--- config.mk ---
export PLATFORM = asap7
export DESIGN_NAME = frame_writer
export DESIGN_NICKNAME = d
export VERILOG_FILES = /design/src/rtl/vga_pkg.sv /design/src/rtl/frame_writer_raster_counter.sv /design/src/rtl/frame_writer.sv
export SDC_FILE = /design/constraint.sdc
export NUM_CORES = 1
export LEC_CHECK = 0
export BUFFER_PORTS_ARGS = -buffer_cell BUFx2_ASAP7_75t_R
export CORE_MARGIN = 0.5
export CORE_UTILIZATION = 40
export CORNER = BC
export CTS_CLUSTER_DIAMETER = 30
export DETAILED_ROUTE_END_ITERATION = 16
export GPL_ROUTABILITY_DRIVEN = 0
export SLEW_MARGIN = 40
export SYNTH_ARGS = -nofsm -noshare
export SYNTH_HDL_FRONTEND = slang
export SYNTH_SLANG_ARGS = --single-unit
--- constraint.sdc ---
# times in ps, capacitances in fF
create_clock -name vga_clk -period 210 [get_ports vga_clk]
set_input_delay 21 -clock vga_clk [delete_from_list [all_inputs] [get_ports vga_clk]]
set_output_delay 21 -clock vga_clk [all_outputs]
set_load 0.5 [all_outputs]
--- src/rtl/vga_pkg.sv ---
// Frame geometry, bus widths and writer FSM encoding shared by the
// frame writer and the VGA pixel printer.
package vga_pkg;

    localparam int ADDR_W    = 18;
    localparam int DATA_W    = 8;
    localparam int POS_W     = 9;
    localparam int BASE_ADDR = 324;
    localparam int FRAME_W   = 300;
    localparam int FRAME_H   = 300;
    localparam int LAST_ADDR = BASE_ADDR + FRAME_W * FRAME_H - 1;

    typedef enum logic [1:0] {
        IDLE,
        WRITE,
        DONE
    } writer_state_t;

endpackage

--- src/rtl/frame_writer_raster_counter.sv ---
// Raster position tracker: column, row and the frame-memory address of the
// next pixel, with clear (priority) and increment, plus a last-pixel flag.
module raster_counter
    import vga_pkg::*;
#(
    parameter int BASE_ADDR = vga_pkg::BASE_ADDR,
    parameter int WIDTH     = vga_pkg::FRAME_W,
    parameter int HEIGHT    = vga_pkg::FRAME_H,
    parameter int ADDR_W    = vga_pkg::ADDR_W
) (
    input  logic              vga_clk,
    input  logic              rst,
    input  logic              clr,
    input  logic              inc,
    output logic [POS_W-1:0]  col,
    output logic [POS_W-1:0]  row,
    output logic [ADDR_W-1:0] addr,
    output logic              last
);

    logic [POS_W-1:0]  col_q, col_d;
    logic [POS_W-1:0]  row_q, row_d;
    logic [ADDR_W-1:0] addr_q, addr_d;
    logic              end_of_row;

    assign end_of_row = (col_q == POS_W'(WIDTH - 1));

    always_comb begin
        col_d  = col_q;
        row_d  = row_q;
        addr_d = addr_q;
        if (clr) begin
            col_d  = '0;
            row_d  = '0;
            addr_d = ADDR_W'(BASE_ADDR);
        end else if (inc) begin
            // Addresses are contiguous across row boundaries: no line padding.
            addr_d = addr_q + ADDR_W'(1);
            if (end_of_row) begin
                col_d = '0;
                row_d = row_q + POS_W'(1);
            end else begin
                col_d = col_q + POS_W'(1);
            end
        end
    end

    always_ff @(posedge vga_clk or posedge rst) begin
        if (rst) begin
            col_q  <= '0;
            row_q  <= '0;
            addr_q <= ADDR_W'(BASE_ADDR);
        end else begin
            col_q  <= col_d;
            row_q  <= row_d;
            addr_q <= addr_d;
        end
    end

    assign col  = col_q;
    assign row  = row_q;
    assign addr = addr_q;
    assign last = end_of_row && (row_q == POS_W'(HEIGHT - 1));

endmodule

--- src/rtl/frame_writer.sv ---
// Write side of the VGA frame memory: turns a valid/ready pixel stream into
// registered write strobes covering one raster-ordered frame per start.
module frame_writer
    import vga_pkg::*;
#(
    parameter int BASE_ADDR = vga_pkg::BASE_ADDR,
    parameter int WIDTH     = vga_pkg::FRAME_W,
    parameter int HEIGHT    = vga_pkg::FRAME_H,
    parameter int ADDR_W    = vga_pkg::ADDR_W,
    parameter int DATA_W    = vga_pkg::DATA_W
) (
    input  logic              vga_clk,
    input  logic              rst,
    input  logic              start,
    input  logic              abort,
    input  logic              s_valid,
    input  logic [DATA_W-1:0] s_data,
    output logic              s_ready,
    output logic              wr_en,
    output logic [ADDR_W-1:0] wr_addr,
    output logic [DATA_W-1:0] wr_data,
    output logic              busy,
    output logic              frame_done,
    output logic [8:0]        col,
    output logic [8:0]        row
);

    writer_state_t     state_q, state_d;
    logic              accept;
    logic              cnt_inc;
    logic              cnt_clr;
    logic              last_px;
    logic [ADDR_W-1:0] next_addr;

    logic              wr_en_q, wr_en_d;
    logic [ADDR_W-1:0] wr_addr_q, wr_addr_d;
    logic [DATA_W-1:0] wr_data_q, wr_data_d;
    logic              busy_q, busy_d;
    logic              frame_done_q, frame_done_d;

    raster_counter #(
        .BASE_ADDR (BASE_ADDR),
        .WIDTH     (WIDTH),
        .HEIGHT    (HEIGHT),
        .ADDR_W    (ADDR_W)
    ) u_raster (
        .vga_clk (vga_clk),
        .rst     (rst),
        .clr     (cnt_clr),
        .inc     (cnt_inc),
        .col     (col),
        .row     (row),
        .addr    (next_addr),
        .last    (last_px)
    );

    always_ff @(posedge vga_clk or posedge rst) begin
        if (rst) begin
            state_q <= IDLE;
        end else begin
            state_q <= state_d;
        end
    end

    always_comb begin
        state_d = state_q;
        case (state_q)
            IDLE:    if (start) state_d = WRITE;
            WRITE: begin
                if (abort) begin
                    state_d = IDLE;
                end else if (accept && last_px) begin
                    state_d = DONE;
                end
            end
            DONE:    state_d = IDLE;
            default: state_d = IDLE;
        endcase
    end

    // Abort wins over a same-cycle handshake, so that beat is never written.
    always_comb begin
        s_ready      = (state_q == WRITE);
        accept       = s_ready && s_valid && !abort;
        cnt_inc      = accept;
        cnt_clr      = ((state_q == IDLE) && start) || (s_ready && abort) || (accept && last_px);
        wr_en_d      = accept;
        wr_addr_d    = accept ? next_addr : wr_addr_q;
        wr_data_d    = accept ? s_data : wr_data_q;
        frame_done_d = accept && last_px;
        busy_d       = (state_d == WRITE);
    end

    always_ff @(posedge vga_clk or posedge rst) begin
        if (rst) begin
            wr_en_q      <= 1'b0;
            wr_addr_q    <= ADDR_W'(BASE_ADDR);
            wr_data_q    <= '0;
            busy_q       <= 1'b0;
            frame_done_q <= 1'b0;
        end else begin
            wr_en_q      <= wr_en_d;
            wr_addr_q    <= wr_addr_d;
            wr_data_q    <= wr_data_d;
            busy_q       <= busy_d;
            frame_done_q <= frame_done_d;
        end
    end

    assign wr_en      = wr_en_q;
    assign wr_addr    = wr_addr_q;
    assign wr_data    = wr_data_q;
    assign busy       = busy_q;
    assign frame_done = frame_done_q;

endmodule

==> flow_summary.yaml, run 1 <==
synth:
  yosys_register_bits: 65
  synth.yosys.seq_area_share: 0.525
  syn_inst: 315
  syn-mean-instance-area_sq_um: 0.149
  synthesis.area_sq_um: 47.0
  synth.distinct_cells: 29
  yosys_warnings: 1
worst_setup_path:
  critPathTopFamily: "simple AND/OR/NAND/NOR gates"
  cpMaxStageDelayCell: "DFFASRHQNx1_ASAP7_75t_R"
  crit-reg2reg-launch: "state_q[0]"
  worst-r2r-setup-slack_ps: 6
  r2r_end: "u_raster.addr[14]"
  critPathMaxFanout: 26
  crit_path_max_cell_delay_ps: 53
  worstSetupEndpoint: "u_raster.addr[14]"
  crit_arrival_ps: 245
  timing.reg2reg.worst_path_depth: 5
  cp.depth: 5
  critPathBufInv: 0
  criticalPathCategory: "flop to flop"
  critPathLaunch: "state_q[0]"
  critical_path_required_ps: 251
  worstSetupEndpointType: "flop"
  path_cells: "OR2x2 -> OR5x1 -> OR4x1 -> AND2x4 -> OA211x2"
  setup.worst_path.start_class: "flop"
grt:
  globalRoute.totalOverflow: 0
  grt_pass1_vias: 3120
  grt_first_pass_wirelength_um: 1390
  grt_max_degree: 36
  global_route_usage_over_all_layers: 0.0786
floorplanning:
  row_count: 39
  die_area_sq_um: 140
  floorplan.initialDensity: 0.415
  core_sq_um: 113
  die_y_um: 11.8
  die_width_um: 11.8
  pin_count: 61
clock_network:
  clock_latency_ps: 46
  number_of_buffers_created_by_cts: 9
  ctsRootBufferMaster: "BUFx4_ASAP7_75t_R"
  worst_setup_hold_path_clk_slew_ps: 16
  cts_tree: "done"
  cts_setup_buffers: 0
  cts_max_path_buffers: 2
  cts_num_sinks: 65
  number_of_h_tree_branching_levels: 3
layout:
  layout-drive-gt1-share: 0.385
  synthToLayoutAreaGrowth_pct: 28.1
  layout.filler_cells: 668
  area_used_by_sequential_logic_in_the_layout_sq_um: 24.6
  n_antenna_cell: 0
  multi_input_gate_area_sq_um: 18.9
  fin_nets: 483
power:
  total_leakage_power_nw: 31.3
  switching_power_w: 0.000318
  vdd.ir_drop.worst_mv: 8.52
  share_clk_of_total_power: 0.336
  pwr-share-comb: 0.252
  seq_power_share: 0.412
  netSwitchingFraction: 0.309
  power_per_cell_area_mw_per_mm2: 17100
  power.internal_w: 0.000712
timing:
  final_hold_violations: 0
  rsz0062_at_grt: "no"
  finClkSkew_ps: 2.77
  max_slew.worst_pin.slew_ps: 122
  final_critical_path_setup_slack_ps: 6.28
  min_period_over_period: 0.970
  fin_tns_setup_ps: 0
  maxSlewHeadroom: 0.618
  peak_clock_frequency_supported_by_timing_mhz: 4910
  post-route-min-period_ps: 204
  setup_violations: 0
  slew_viol_final: 0
routing:
  drt_drc_violations_left: 0
  initialDrtViolationCount: 46
  avgRoutedWirePerCell_um: 1.55
  antenna_left: 0
  avgViaCountPerCell: 6.10
  drtPass1Iterations: 4
  routed-via-count: 3374
  detail_route.wirelength_um: 857
placement:
  hpwl_um: 633
  pre_cts_slack_ps: 10.8
  input_output_buffers: 60
status:
  outcome: "complete, no violations"
job:
  max-cap-violations: 0
min_path:
  worstHoldPathType: "input port to async pin"
[repair_timing]
item | 4_1_cts | 5_1_grt
hold buffers | 0 | 1
endpoints found under the hold margin | 0 | 1
gates resized for setup | 0 | 1
setup endpoints to repair | 0 | 1
[worst min-delay path by stage]
stage                        to  slack [ps]
floorplan            wr_data[0]          39
global placement    wr_addr[15]          49
detailed placement   wr_addr[9]          49
CTS                  wr_data[1]         0.3
global route         wr_data[5]        0.06
finish               wr_data[6]         0.3
[registers in the layout, summed over array words and instances, names as in the netlist]
signal and flops:
u_raster.addr 18, wr_addr 18, u_raster.col 9, u_raster.row 9, wr_data 8, frame_done 1, state_q 1, wr_en 1
[cells by family after synthesis]
logic type,Yosys count,synth area share
and+or+nand+nor,109,0.214
AOI/OAI and AO/OA,66,0.157
DFF,65,0.525
buffers and inverters,65,0.0733
xor gates and xnor gates,9,0.0307
other,1,0.000931
[cell type report]
type                    instances  area share
flip-flops and latches         65       0.409
tie cells                      65      0.0472
inverters                      52      0.0383
clock inverters                 4     0.00509
well taps                      78      0.0378
repair buffers                 93       0.125
clock buffers                  12      0.0233
multi-input cells             184       0.314
[routing by layer]
layer	wire, um	vias to the layer above	track usage
M1	-	1293	-
M2	329	1860	0.177
M3	429	172	0.159
M4	60	49	0.0204
M5	37	0	0.0309
M6	0	0	0
M7	0	-	0
[power groups by stage]
stage	Sequential (W)	Combinational (W)	Clock, W
finish	0.000424	0.000260	0.000346
global route	0.000426	0.000276	0.000367
CTS	0.000425	0.000262	0.000353
detailed placement	0.000434	0.000261	0
global placement	0.000433	0.000260	0
floorplan	0.000437	0.000170	0
[stage by stage]
stage	instances	util	instance area (sq um)	hold slack (ps)	power (W)
detailed placement	536	0.516	58.4	49.0	0.000695
global placement	536	0.516	58.4	49.0	0.000693
floorplan	379	-	49.8	39.0	0.000607
finish	553	0.532	60.2	0.301	0.00103
CTS	552	0.531	60.1	0.316	0.00104
global route	553	0.532	60.2	0.0632	0.00107
[cells in the final DEF, fill, tap and decap left out, drive strengths merged]
master / n
NOR2: 3
BUF: 105
XNOR2: 7
AO22: 1
OAI21: 19
AND5: 2
OA211: 11
NAND2: 26
AO221: 1
DFFASRHQN: 65
OR3: 23
OR4: 8
XOR2: 2
AOI22: 1
OR5: 7
AO21: 5
AO31: 1
AND2: 12
TIEHI: 65
INV: 56
OA21: 26
AO32: 1
OR2: 12
AND3: 16
[Yosys cell counts, drive strengths merged]
master      n  area share
AO31        1      0.0050
OA211      11       0.027
INV        52       0.049
XNOR2       7       0.024
AND3       16       0.030
AO32        1      0.0025
NAND2      26       0.050
OR5         7       0.017
AO22        1      0.0028
AO21        5      0.0093
OAI21      19       0.047
AOI22       1      0.0031
XOR2        2      0.0068
TIEHI       1     0.00093
NOR2        3      0.0056
AND5        2      0.0050
OA21       26       0.057
OR2        12       0.022
DFFASRHQN  65        0.52
AND2       12       0.024
OR3        23       0.043
BUF        13       0.025
OR4         8       0.017
AO221       1      0.0031
(Power assumes the default switching activity.)
==> run 2, diff against run 1 <==
--- a/config.mk
+++ b/config.mk
@@ -7,11 +7,12 @@
 export LEC_CHECK = 0
 export BUFFER_PORTS_ARGS = -buffer_cell BUFx2_ASAP7_75t_R
 export CORE_MARGIN = 0.5
-export CORE_UTILIZATION = 40
+export CORE_UTILIZATION = 51
 export CORNER = BC
 export CTS_CLUSTER_DIAMETER = 30
 export DETAILED_ROUTE_END_ITERATION = 16
 export GPL_ROUTABILITY_DRIVEN = 0
+export PLACE_DENSITY = 0.82
 export SLEW_MARGIN = 40
 export SYNTH_ARGS = -nofsm -noshare
 export SYNTH_HDL_FRONTEND = slang
==> flow_summary.yaml, run 2 (synthesis results as in run 1) <==
status:
  outcome: "complete, no violations"
layout:
  layout_commonest_cell: "BUFx2_ASAP7_75t_R"
  n_antenna_cell: 0
  area_used_by_sequential_logic_in_the_layout_sq_um: 24.6
  post_layout_nonfiller_instances: 554
  synthToLayoutAreaGrowth_pct: 28.4
  layout.filler_cells: 482
  postLayoutCoreUtil: 0.672
  multi_input_gate_area_sq_um: 18.9
  most-common-layout-cells: "78 x BUFx2_ASAP7_75t_R, 65 x DFFASRHQNx1_ASAP7_75t_R, 65 x TIEHIx1_ASAP7_75t_R"
  fin_nets: 492
  layout-drive-gt1-share: 0.399
routing:
  drt_drc_violations_left: 0
  m4WireLength_um: 83
  antenna_left: 0
  detail_route.wirelength_um: 851
  avgViaCountPerCell: 6.28
  drtPass1Iterations: 4
  routed-via-count: 3478
  initialDrtViolationCount: 75
  m3WireLength_um: 431
  drt-m2-wl_um: 300
  avgRoutedWirePerCell_um: 1.54
floorplanning:
  floorplan.initialDensity: 0.523
  row_count: 35
  die_area_sq_um: 112
  die_y_um: 10.6
  pin_count: 61
  core_sq_um: 89.8
  die_width_um: 10.6
clock_network:
  ctsRootBufferMaster: "BUFx2_ASAP7_75t_R"
  number_of_buffers_created_by_cts: 9
  clock_latency_ps: 47
  cts_num_sinks: 65
  cts_max_path_buffers: 2
  cts_tree: "done"
  worst_setup_hold_path_clk_slew_ps: 28
  number_of_h_tree_branching_levels: 3
grt:
  globalRoute.totalOverflow: 0
  grt_first_pass_wirelength_um: 1410
  grt_use_m3: 0.200
  top_usage_layer: "M2"
  global_route.usage.m2: 0.225
  global_route_usage_over_all_layers: 0.0976
  grt_pass1_vias: 3291
  grt_max_degree: 35
  grt.m4_usage: 0.0218
timing:
  post-route-min-period_ps: 206
  final_hold_violations: 0
  timing.hold.ws_ps: 5.95
  fin_tns_setup_ps: 0
  setup_violations: 0
  slew_viol_final: 0
  max_slew.worst_pin.slew_ps: 117
  min_period_over_period: 0.981
  rsz0062_at_grt: "no"
  maxSlewHeadroom: 0.634
  final_critical_path_setup_slack_ps: 3.90
  finClkSkew_ps: 4.03
  peak_clock_frequency_supported_by_timing_mhz: 4850
power:
  pwr-share-comb: 0.266
  power.internal_w: 0.000671
  total_leakage_power_nw: 31.2
  vdd.ir_drop.worst_mv: 5.14
  share_clk_of_total_power: 0.313
  seq_power_share: 0.421
  netSwitchingFraction: 0.332
  switching_power_w: 0.000334
  power_per_cell_area_mw_per_mm2: 16600
worst_setup_path:
  worstSetupEndpointType: "flop"
  crit-reg2reg-launch: "state_q[0]"
  critical_path_required_ps: 253
  setup.worst_path.start_class: "flop"
  crit_arrival_ps: 249
  criticalPathCategory: "flop to flop"
  r2r_end: "u_raster.addr[14]"
  timing.reg2reg.worst_path_depth: 5
  worst-r2r-setup-slack_ps: 4
  critPathMaxFanout: 26
placement:
  numPlacedInstances: 528
  pre_cts_slack_ps: 1.20
  input_output_buffers: 60
  hpwl_um: 619
job:
  max-cap-violations: 0
min_path:
  worstHoldPathType: "input port to async pin"
run 2: cell types whose count changed in the layout (fill, tap and decap cells not counted), sizes merged:
cell | previous run | this run
BUF | 105 | 113
INV | 56 | 57
run 2: critical path: stages (launching register included):
cell and delay, ps:
DFFASRHQNx1_ASAP7_75t_R 56, OR2x2_ASAP7_75t_R 24, OR5x1_ASAP7_75t_R 28, OR4x1_ASAP7_75t_R 29
AND2x4_ASAP7_75t_R 28, OA211x2_ASAP7_75t_R 35
run 2: how the worst max path moves through the flow:
stage | startpoint | to | slack [ps] | cells past startpoint
after global routing | state_q[0] | u_raster.row[2] | 0.4 | 5
after global placement | state_q[0] | u_raster.addr[6] | 4 | 5
final | state_q[0] | u_raster.addr[14] | 4 | 5
after detailed placement | state_q[0] | u_raster.addr[6] | 1 | 5
after floorplan | state_q[0] | u_raster.addr[4] | 2 | 6
after CTS | state_q[0] | u_raster.row[6] | 5 | 7
run 2: layout make-up:
type,count,share of cell area
clock inverters,5,0.00749
multi-input cells,184,0.313
repair buffers,102,0.134
well taps,70,0.0338
tie cells,65,0.0471
clock buffers,11,0.0176
inverters,52,0.0382
flip-flops and latches,65,0.409
run 2: metal layers:
layer | share of wire | vias to the layer above
M1 | - | 1311
M2 | 0.35 | 1870
M3 | 0.51 | 242
M4 | 0.098 | 53
M5 | 0.040 | 2
M6 | 0 | 0
M7 | 0 | -
run 2: power groups by stage:
stage | Combinational [W] | Sequential [W] | Clock, W
6_report | 0.000267 | 0.000423 | 0.000314
5_1_grt | 0.000281 | 0.000425 | 0.000330
2_1_floorplan | 0.000170 | 0.000437 | 0
3_5_place_dp | 0.000260 | 0.000434 | 0
4_1_cts | 0.000265 | 0.000423 | 0.000316
3_3_place_gp | 0.000258 | 0.000433 | 0
run 2: through the flow:
| stage | area [sq um] | total power [W] |
|---|---|---|
| final | 60.3 | 0.00100 |
| after global routing | 60.3 | 0.00104 |
| after CTS | 60.2 | 0.00100 |
| after detailed placement | 58.0 | 0.000694 |
| after global placement | 58.0 | 0.000691 |
| after floorplan | 49.8 | 0.000607 |
run 2: repair_timing:
item,in CTS,in global routing
hold buffers,9,0
endpoints found under the hold margin,34,0
endpoints found under the setup margin,10,7
gates resized for setup,2,2
setup buffers,0,1
pin swaps,0,2
==> run 3, diff against run 2 <==
--- a/config.mk
+++ b/config.mk
@@ -7,12 +7,14 @@
 export LEC_CHECK = 0
 export BUFFER_PORTS_ARGS = -buffer_cell BUFx2_ASAP7_75t_R
 export CORE_MARGIN = 0.5
-export CORE_UTILIZATION = 51
+export CORE_UTILIZATION = 53
 export CORNER = BC
+export CTS_BUF_LIST = BUFx8_ASAP7_75t_R
 export CTS_CLUSTER_DIAMETER = 30
 export DETAILED_ROUTE_END_ITERATION = 16
 export GPL_ROUTABILITY_DRIVEN = 0
-export PLACE_DENSITY = 0.82
+export PLACE_DENSITY = 0.85
+export RECOVER_POWER = 25
 export SLEW_MARGIN = 40
 export SYNTH_ARGS = -nofsm -noshare
 export SYNTH_HDL_FRONTEND = slang
==> constraint.sdc (replaced) <==
# times in ps, capacitances in fF
create_clock -name vga_clk -period 170 [get_ports vga_clk]
set_input_delay 17 -clock vga_clk [delete_from_list [all_inputs] [get_ports vga_clk]]
set_output_delay 17 -clock vga_clk [all_outputs]
set_load 0.5 [all_outputs]
==> flow_summary.yaml, run 3 (synthesis results as in run 1) <==
status:
  outcome: "finished with violations"
  failed_checks: "setup timing"
layout:
  fin_nets: 529
  most-common-layout-cells: "65 x DFFASRHQNx1_ASAP7_75t_R, 65 x TIEHIx1_ASAP7_75t_R, 63 x BUFx3_ASAP7_75t_R"
  layout-drive-gt1-share: 0.473
  synthToLayoutAreaGrowth_pct: 41.4
  n_antenna_cell: 0
  post_layout_nonfiller_instances: 588
  postLayoutCoreUtil: 0.774
clock_network:
  cts_max_path_buffers: 2
  ctsRootBufferMaster: "BUFx8_ASAP7_75t_R"
  cts_num_sinks: 65
  clock_latency_ps: 40
  worst_setup_hold_path_clk_slew_ps: 11
  cts_tree: "done"
  number_of_buffers_created_by_cts: 9
  number_of_h_tree_branching_levels: 3
timing:
  fin_tns_setup_ps: -903
  peak_clock_frequency_supported_by_timing_mhz: 5010
  final_hold_violations: 0
  maxSlewHeadroom: 0.671
  final_critical_path_setup_slack_ps: -29.6
  post-route-min-period_ps: 200
  min_period_over_period: 1.17
  rsz0062_at_grt: "yes"
  slew_viol_final: 0
  max_slew.worst_pin.slew_ps: 105
  finClkSkew_ps: 2.42
  setup_violations: 55
placement:
  numPlacedInstances: 559
  pre_cts_slack_ps: -26.9
  hpwl_um: 674
  input_output_buffers: 60
worst_setup_path:
  critPathMaxFanout: 10
  criticalPathCategory: "flop to flop"
  critPathTopFamily: "flip-flops"
  critical_path_required_ps: 196
  cpMaxStageDelayCell: "DFFASRHQNx1_ASAP7_75t_R"
  path_cells: "INVx2 -> AO221x1 -> BUFx6f -> OR4x1 -> XOR2x2 -> AND2x2"
  worst-r2r-setup-slack_ps: -30
  crit_arrival_ps: 226
  worstSetupEndpointType: "flop"
  setup.worst_path.start_class: "flop"
  crit_path_max_cell_delay_ps: 56
  critPathBufInv: 2
floorplanning:
  pin_count: 61
  die_area_sq_um: 108
  core_sq_um: 85.8
  floorplan.initialDensity: 0.548
  die_width_um: 10.4
  die_y_um: 10.4
  row_count: 34
routing:
  avgRoutedWirePerCell_um: 1.67
  avgViaCountPerCell: 6.37
  drt_drc_violations_left: 0
  detail_route.wirelength_um: 982
  antenna_left: 0
  initialDrtViolationCount: 50
  drtPass1Iterations: 4
  routed-via-count: 3743
job:
  max-cap-violations: 0
power:
  totalPowerFinal_w: 0.00146
  total_leakage_power_nw: 40.0
  vdd.ir_drop.worst_mv: 6.70
  power_per_cell_area_mw_per_mm2: 22000
grt:
  grt_max_degree: 21
  globalRoute.totalOverflow: 0
  grt_first_pass_wirelength_um: 1570
  global_route_usage_over_all_layers: 0.112
  grt_pass1_vias: 3607
min_path:
  worstHoldPathType: "input port to flop"
## run 3: changes by cell type in the layout (fill, tap and decap cells not counted), moves of 2 or more
cell / before / now
BUFx2_ASAP7_75t_R: 78 / 62
NAND2x2_ASAP7_75t_R: 1 / 16
NAND2x1_ASAP7_75t_R: 25 / 10
AND2x4_ASAP7_75t_R: 1 / 6
BUFx6f_ASAP7_75t_R: 3 / 9
INVx2_ASAP7_75t_R: 2 / 4
BUFx3_ASAP7_75t_R: 30 / 63
BUFx8_ASAP7_75t_R: 1 / 13
AND2x2_ASAP7_75t_R: 11 / 8
INVx4_ASAP7_75t_R: 4 / 0
## run 3: metal layers
layer,track usage,wire (um),vias up
M1,-,-,1387
M2,0.243,328,2029
M3,0.238,512,263
M4,0.0244,98,64
M5,0.0442,42,0
M6,0,0,0
M7,0,0,-
## run 3: path summary, 6_finish.rpt
check / from / end / cells after the start
worst min-delay path: s_data[6] / wr_data[6] / 3
worst min register to register: wr_data[2] / wr_data[2] / 2
min in group asynchronous: rst / wr_en / 4
worst max register to register: frame_done / u_raster.addr[11] / 6
worst max-delay path: frame_done / u_raster.addr[11] / 6
max in group asynchronous: rst / wr_addr[2] / 5
## run 3: final cells by class
type	instances	area, sq um
Multi-Input combinational cell	187	20.5
Tie cell	65	2.84
Sequential cell	65	24.6
Fill cell	361	19.3
Clock inverter	2	0.131
Timing Repair Buffer	136	11.7
Clock buffer	13	2.27
Inverter	52	2.32
Tap cell	68	1.98
## run 3: through the flow
step	hold slack, ps	cell area [sq um]
detailed placement	28.4	61.0
floorplan	35.0	50.1
global route	4.45	66.4
finish	5.21	66.4
global placement	28.4	61.0
CTS	0.622	64.6
## run 3: repair_timing
action / 4_1_cts / 5_1_grt
hold endpoints to repair: 12 / 1
gates resized for setup: 13 / 25
setup endpoints to repair: 55 / 63
setup buffers: 2 / 3
pin swaps: 8 / 9
gates cloned: 4 / 3
hold buffers: 1 / 1
## run 3: worst register-to-register path, stage delays in order, from the launching register on
cell and delay [ps]:
DFFASRHQNx1_ASAP7_75t_R 56, INVx2_ASAP7_75t_R 10, AO221x1_ASAP7_75t_R 25, BUFx6f_ASAP7_75t_R 17
OR4x1_ASAP7_75t_R 35, XOR2x2_ASAP7_75t_R 29, AND2x2_ASAP7_75t_R 14
## run 3: report_power, final
group	leakage, nW	total (W)	switching, W	internal [W]
Combinational	30.8	0.000376	0.000175	0.000200
Sequential	7.14	0.000527	0.0000223	0.000505
Clock	2.06	0.000557	0.000209	0.000348
